**src/rtl/apb_slave_mem.sv**
```systemverilog
// APB completer backed by a byte-lane-writable register memory.
// Adds a fixed number of wait states and flags misaligned or out-of-range accesses.
module apb_slave_mem #(
    parameter int ADDR_WIDTH  = 8,
    parameter int DATA_WIDTH  = 32,
    parameter int MEM_WIDTH   = 8,
    parameter int MEM_DEPTH   = 64,
    parameter int WAIT_CYCLES = 2,
    localparam int STRB_SIZE  = DATA_WIDTH / MEM_WIDTH
) (
    input  logic                  clk,
    input  logic                  rst,
    input  logic                  sel,
    input  logic                  enable,
    input  logic                  write,
    input  logic [ADDR_WIDTH-1:0] addr,
    input  logic [DATA_WIDTH-1:0] wdata,
    input  logic [STRB_SIZE-1:0]  strobe,
    output logic                  ready,
    output logic [DATA_WIDTH-1:0] rdata,
    output logic                  slverr
);

    localparam int OFF_W = $clog2(STRB_SIZE);
    localparam int IDX_W = $clog2(MEM_DEPTH);
    localparam logic [3:0] WAIT_LIMIT = 4'(WAIT_CYCLES);

    typedef enum logic {
        IDLE,
        ACCESS
    } state_t;

    state_t state;
    state_t state_next;

    logic [3:0]            cnt;
    logic                  capture;
    logic                  cnt_inc;
    logic [ADDR_WIDTH-1:0] addr_q;
    logic [DATA_WIDTH-1:0] wdata_q;
    logic [STRB_SIZE-1:0]  strobe_q;
    logic                  write_q;

    logic [DATA_WIDTH-1:0] mem [MEM_DEPTH];

    logic [ADDR_WIDTH-1:0] word_idx;
    logic [IDX_W-1:0]      widx;
    logic                  misaligned;
    logic                  out_of_range;
    logic                  err;
    logic                  do_write;

    always_ff @(posedge clk or posedge rst) begin
        if (rst) begin
            state <= IDLE;
        end else begin
            state <= state_next;
        end
    end

    always_comb begin
        state_next = state;
        capture    = 1'b0;
        cnt_inc    = 1'b0;
        ready      = 1'b0;
        case (state)
            IDLE: begin
                // enable without a prior setup phase is ignored
                if (sel && !enable) begin
                    capture    = 1'b1;
                    state_next = ACCESS;
                end
            end
            ACCESS: begin
                if (!sel) begin
                    state_next = IDLE;
                end else if (enable) begin
                    if (cnt == WAIT_LIMIT) begin
                        ready      = 1'b1;
                        state_next = IDLE;
                    end else begin
                        cnt_inc = 1'b1;
                    end
                end
            end
            default: state_next = IDLE;
        endcase
    end

    always_ff @(posedge clk or posedge rst) begin
        if (rst) begin
            cnt      <= '0;
            addr_q   <= '0;
            wdata_q  <= '0;
            strobe_q <= '0;
            write_q  <= 1'b0;
        end else if (capture) begin
            cnt      <= '0;
            addr_q   <= addr;
            wdata_q  <= wdata;
            strobe_q <= strobe;
            write_q  <= write;
        end else if (cnt_inc) begin
            cnt <= cnt + 4'd1;
        end
    end

    assign word_idx     = addr_q >> OFF_W;
    assign widx         = word_idx[IDX_W-1:0];
    assign misaligned   = (addr_q[OFF_W-1:0] != '0);
    assign out_of_range = (int'(word_idx) >= MEM_DEPTH);
    assign err          = misaligned || out_of_range;
    assign do_write     = ready && write_q && !err;

    always_ff @(posedge clk or posedge rst) begin
        if (rst) begin
            for (int unsigned w = 0; w < MEM_DEPTH; w++) begin
                mem[w] <= '0;
            end
        end else if (do_write) begin
            for (int unsigned i = 0; i < STRB_SIZE; i++) begin
                if (strobe_q[i]) begin
                    mem[widx][MEM_WIDTH*i +: MEM_WIDTH] <= wdata_q[MEM_WIDTH*i +: MEM_WIDTH];
                end
            end
        end
    end

    always_comb begin
        rdata  = '0;
        slverr = ready && err;
        if (ready && !write_q && !err) begin
            rdata = mem[widx];
        end
    end

endmodule

```
**config.mk**
```make
export PLATFORM = ihp-sg13g2
export DESIGN_NAME = apb_slave_mem
export DESIGN_NICKNAME = d
export VERILOG_FILES = /design/src/rtl/apb_slave_mem.sv
export SDC_FILE = /design/constraint.sdc
export NUM_CORES = 2
export LEC_CHECK = 0
export BUFFER_PORTS_ARGS = -buffer_cell sg13g2_buf_2
export CAP_MARGIN = 20
export CORE_MARGIN = 20
export CORE_UTILIZATION = 45
export DETAILED_ROUTE_END_ITERATION = 8
export GPL_TIMING_DRIVEN = 0
export MAX_ROUTING_LAYER = Metal4
export PLACE_DENSITY = 0.63
export SKIP_LAST_GASP = 1
export SYNTH_ARGS = -nofsm -noshare
export SYNTH_HDL_FRONTEND = slang
export SYNTH_SLANG_ARGS = --single-unit
export TNS_END_PERCENT = 100
```
**constraint.sdc**
```tcl
create_clock -name clk -period 60.6 [get_ports clk]
set_input_delay 6.06 -clock clk [delete_from_list [all_inputs] [get_ports clk]]
set_output_delay 6.06 -clock clk [all_outputs]
set_load 0.01 [all_outputs]
```
* After elaboration in Yosys (flattened, before gate mapping)
Index checks and enable logic that the tools add are counted.
W data, S select, Z words.
** Word-level totals
- Flip-flop bits (word level) :: 2098
- Input bits :: 49
- Output and inout port bits :: 34
- Logic and storage cells :: 128
** Cells by class
- Add/subtract/negate cells :: 1
- Magnitude comparators :: 3
- Equality and inequality tests :: 1
- Multiplexer cells :: 38
- Bitwise gates (word level) :: 2
- Reduce and logical (&&, ||, !) cells :: 13
** Operator list (count)
- $mux W2048 :: 7
- $bwmux W2048 :: 4
- $demux W32 S6 :: 4
- $bmux W32 S6 :: 1
- $mux W32 :: 4
- $mux W24 :: 1
- $mux W16 :: 1
- $mux W1 :: 12
- $mux W4 :: 2
- $mux W8 :: 1
- $ge A6 B7 Y1 const B :: 1
- $ge A7 B7 Y1 const B :: 1
- $logic_and A1 B1 Y1 :: 7
- $lt A7 B1 Y1 const B :: 1
- $not A6 Y7 :: 1
- $add A4 B1 Y4 const B :: 1
- $eq A4 B2 Y1 const B :: 1
- $reduce_bool A2 Y1 :: 2
- $logic_not A1 Y1 :: 3
- $pmux W1 S2 :: 1
- $logic_or A1 B1 Y1 :: 1
- $not A1 Y1 :: 1

* Depth between registers and ports, before layout
- Depth after elaboration :: 16
- Depth in mapped cells :: 13
- Gate-level depth less buffers :: 6

* Worst setup path after synthesis
No wires, ideal clock.
- Kind :: input-to-output
- Start point :: input enable
- End point :: output rdata[10]
- Arrival :: 6.912 ns
- Required time :: 54.540 ns
- Path slack :: 47.628 ns
- Cell stages on the path :: 8
- Path buffers :: 4
- Cell sequence :: buf_8 > nand3_1 > buf_4 > nor4_2 > nand3b_1 > buf_1 > buf_1 > a21oi_1
** Between the ends
- Word-level cells in the longest chain between the ends :: 6
** Ends and longest elaborated chain
- start, declared :: RTL line 14 : input logic enable,
- $mux W1 :: RTL line 77 : end else if (enable) begin
- $mux W1 :: RTL line 75 : if (!sel) begin
- $mux W1 :: RTL line 66 : case (state)
- named net ready :: RTL line 19 : output logic ready,
- $logic_and A1 B1 Y1 (2 in a row) :: RTL line 132 : if (ready && !write_q && !err) begin
- $mux W32 :: RTL line 132
- end, declared :: RTL line 20 : output logic [DATA_WIDTH-1:0] rdata,
The timed path passes the listed nets, and every way through them passes these cells.

* Worst setup path in the final report
- Start point :: input sel
- End point :: output rdata[28]
** Between the ends
- Word-level cells in the longest chain between the ends :: 5
** Ends and longest elaborated chain
- start, declared :: RTL line 13 : input logic sel,
- $mux W1 :: RTL line 75
- $mux W1 :: RTL line 66
- $logic_and A1 B1 Y1 (2 in a row) :: RTL line 132
- $mux W32 :: RTL line 132
Every way passes these cells.

==> results.md <==
* CTS Buf Count at 344
* Antenna-violating nets left at 0
* Setup repair bufs after CTS at 0
* Final setup fails at 0
* Post-CTS Resized at 0
* Fraction of layout cells with a size suffix above 1 at roughly 14%
* Initial antenna violation count at 34
* Tapcells at 0
* Sw Share at 25.58%
* CP bufs+invs at 6
* Synth cell types at 34
* Synth area leaders: dfrbpq_1, mux2_1, buf_4, mux4_1, a22oi_1
* Total GRT Usage at 30.74%
* GR peak layer: Metal2
* Peak supply drop at 0.9396 mV
* Num rows at between 150 and 200
* Crit path arrival time at just under 9000 ps
* Placed Cells incl. Taps at roughly 8500
* CP max-delay cell: buf_1
* TNS Setup at 0 ps
* Flop pwr share at between 40% and 50%
* Drt first pass iters at 9
* Share of the synthesized area in the top cell type at a little under three fifths
* Synthesis-stage register bit count at between 2000 and 2500
* Clock sinks at 2098
* Yosys Warn Count at 1
* First-pass GRT wire length at 1020000 µm
* Worst hold path class: flip-flop to flip-flop
* Max-fanout violation count at 11
* Combinational share of power at 17.0%
* Dpl cell area at 189600 µm²
* Final non-filler cell total at approximately 9000
* Syn Area/Cell at 24.41 µm²
* Hold Vio Cnt, Final at 0
* Fin worst setup slack at 45740 ps
* Gp weighted congestion at around 0.77
* Fill cells at between 20000 and 25000
* Mapped cell area at 181200 µm²
* Top post-synthesis cells by count: mux2_1, dfrbpq_1, a22oi_1, buf_4, buf_1
* Crit path largest cell delay at 540 ps
* NetSw at 1.000 mW
* Failing checks: DRC, fanout limit
* GR Util Metal2 at 45.59%
* Kind of critical path: input port to output port
* Pwr Total at between 3 and 4 mW
* Die width at around 670 µm
* Pin count of the biggest net entering global routing at 17
* Delay-heaviest family, CP: buffers and inverters
* GR Overflow Total at 0
* Sequential-to-total area share from yosys stat at between 50% and 60%
* Clock power frac at a little over a third
* Pwr/cell area at 18.92 nW/µm²
* Cell internal pwr at 2.895 mW
* Via count at 88900
* Hold Slack at around 310 ps
* Final WL at roughly 800000 µm
* Required @ worst endpoint at roughly 55000 ps
* Clock Latency Late Sink at 640 ps
* Area grow syn2layout at 13.99%
* Pins Over Slew Limit at 0
* Tightest Pin Transition at 1576 ps
* Area leader, netlist: dfrbpq_1
* CTS Hold Buffers Added at 0
* Synthesized instance count at 7424
* CTS tree: built
* CP Launch Type: input port
* Max clock buf depth at 4
* DRT iter0 DRCs at roughly 19000
* DR WL/cell at 92.80 µm
* Starting Density at 45.27%
* Count leader, synth: mux2_1
* Final HPWL DP at approximately 630000 µm
* CP Cell Sequence: buf_2, nand3_1, buf_4, nor4_2, nand3b_1, buf_1, buf_1, buf_1, a21oi_1, buf_2
* Metal3 Usage GRT at 39.31%
* Most common flop cell mapped by yosys: dfrbpq_1
* CTS clk-pin slew, worst paths at 20 ps
* Leakage power at 13740 nW
* Net count, final at between 8000 and 9000
* I/O Pins at a little over 80
* Root Buffer: buf_16
* Slew headroom at between 30% and 40%
* Critical path's most frequent cell: buf_1
* Metal4 GRT Util at 5.331%
* Status: complete, but fails checks
* Kind of end point of the critical path: output port
* Syn Nets at around 7500
* Cell area after layout at 206600 µm²
* Core area at about 400000 µm²
* Die Height at 674.6 µm
* Vias in the first global route at 77610
* Max Clock Freq at between 60 and 70 MHz
* Final routed DRC violation total at 209
* Pre-CTS setup slack at approximately 46000 ps
* Die area at around 460000 µm²
* Max cap viols at 0
* IO Port Bufs at 81
* Average vias per placed instance at 10.00
* Tcrit/Tclk final at 24.52%
* Tmin final at around 15000 ps
* H-tree levels at 6
* Worst clock skew at 121.8 ps
* Worst-path maximum fanout at 8
* Final core occ at 51.61%
* RSZ-0062 raised after global routing: false
## registers in the layout, summed over array words and instances (netlist names)
name	flops
state	1
wdata_q	32
addr_q	8
cnt	4
write_q	1
strobe_q	4
mem	2048
## logic make-up after synthesis
logic type | share of synthesized area (%)
multiplexers | 27.31
XOR/XNOR | 0.02403
AO/OA/AOI/OAI | 6.324
flip-flops | 56.72
AND/OR/NAND/NOR | 3.830
buffers and inverters | 5.798
## final timing paths
| kind | start | slack [ps] | cells after the start | end |
|---|---|---|---|---|
| setup reg to reg | addr_q[2] | 56020 | 14 | mem[954] |
| max in group asynchronous | rst | 52150 | 10 | mem[717] |
| setup / recovery | sel | 45740 | 10 | rdata[28] |
| min in group asynchronous | rst | 6580 | 5 | mem[754] |
| hold / removal | mem[851] | 310 | 1 | mem[851] |
| hold reg to reg | mem[851] | 310 | 1 | mem[851] |
## cells in the final DEF (no fill, tap or decap), types with 10 or more instances in the layout
master,n
nor2b_1,17
and2_1,33
nand2_2,160
nand2b_1,63
a21o_1,53
antennanp,38
a22oi_1,368
nand2_1,98
nor3_1,10
inv_1,26
buf_16,374
buf_8,77
and4_1,31
mux4_1,130
nor2_1,146
dfrbpq_1,2098
buf_1,1273
nand3b_1,10
a21oi_1,194
buf_4,346
a221oi_1,203
or2_1,15
mux2_1,2454
buf_2,272
o21ai_1,230
nor4_1,11
and3_1,13
nand3_1,124
## worst register-to-register path, delay by kind of cell, from the launching register on
family	cells	stage delay, ps
buffers and inverters	11	3490
DFF	1	170
muxes	1	170
and+or+nand+nor	2	620
## power by group through the flow
stage | logic (mW) | registers (mW) | clock network [mW]
final | 0.665 | 1.89 | 1.36
after global routing | 0.619 | 1.89 | 1.37
after CTS | 0.583 | 1.89 | 1.32
after detailed placement | 0.582 | 1.90 | 0
after global placement | 0.483 | 2.19 | 0
after floorplan | 0.190 | 2.11 | 0
## layer usage
metal	routed length (µm)	part of all wire [%]
Metal4	141300	17
Metal3	396800	48
Metal5	0	0
Metal2	286500	35
## cell type report
class | instances | area [µm²] | share of cell area (%)
multi-input cells | 4382 | 67930 | 32.89
diodes | 38 | 206.8 | 0.1001
flip-flops and latches | 2098 | 102800 | 49.75
repair buffers | 1058 | 8544 | 4.136
plain buffers | 918 | 10360 | 5.017
clock buffers | 366 | 16600 | 8.037
inverters | 26 | 141.5 | 0.06851
(Power assumes the default switching activity.)
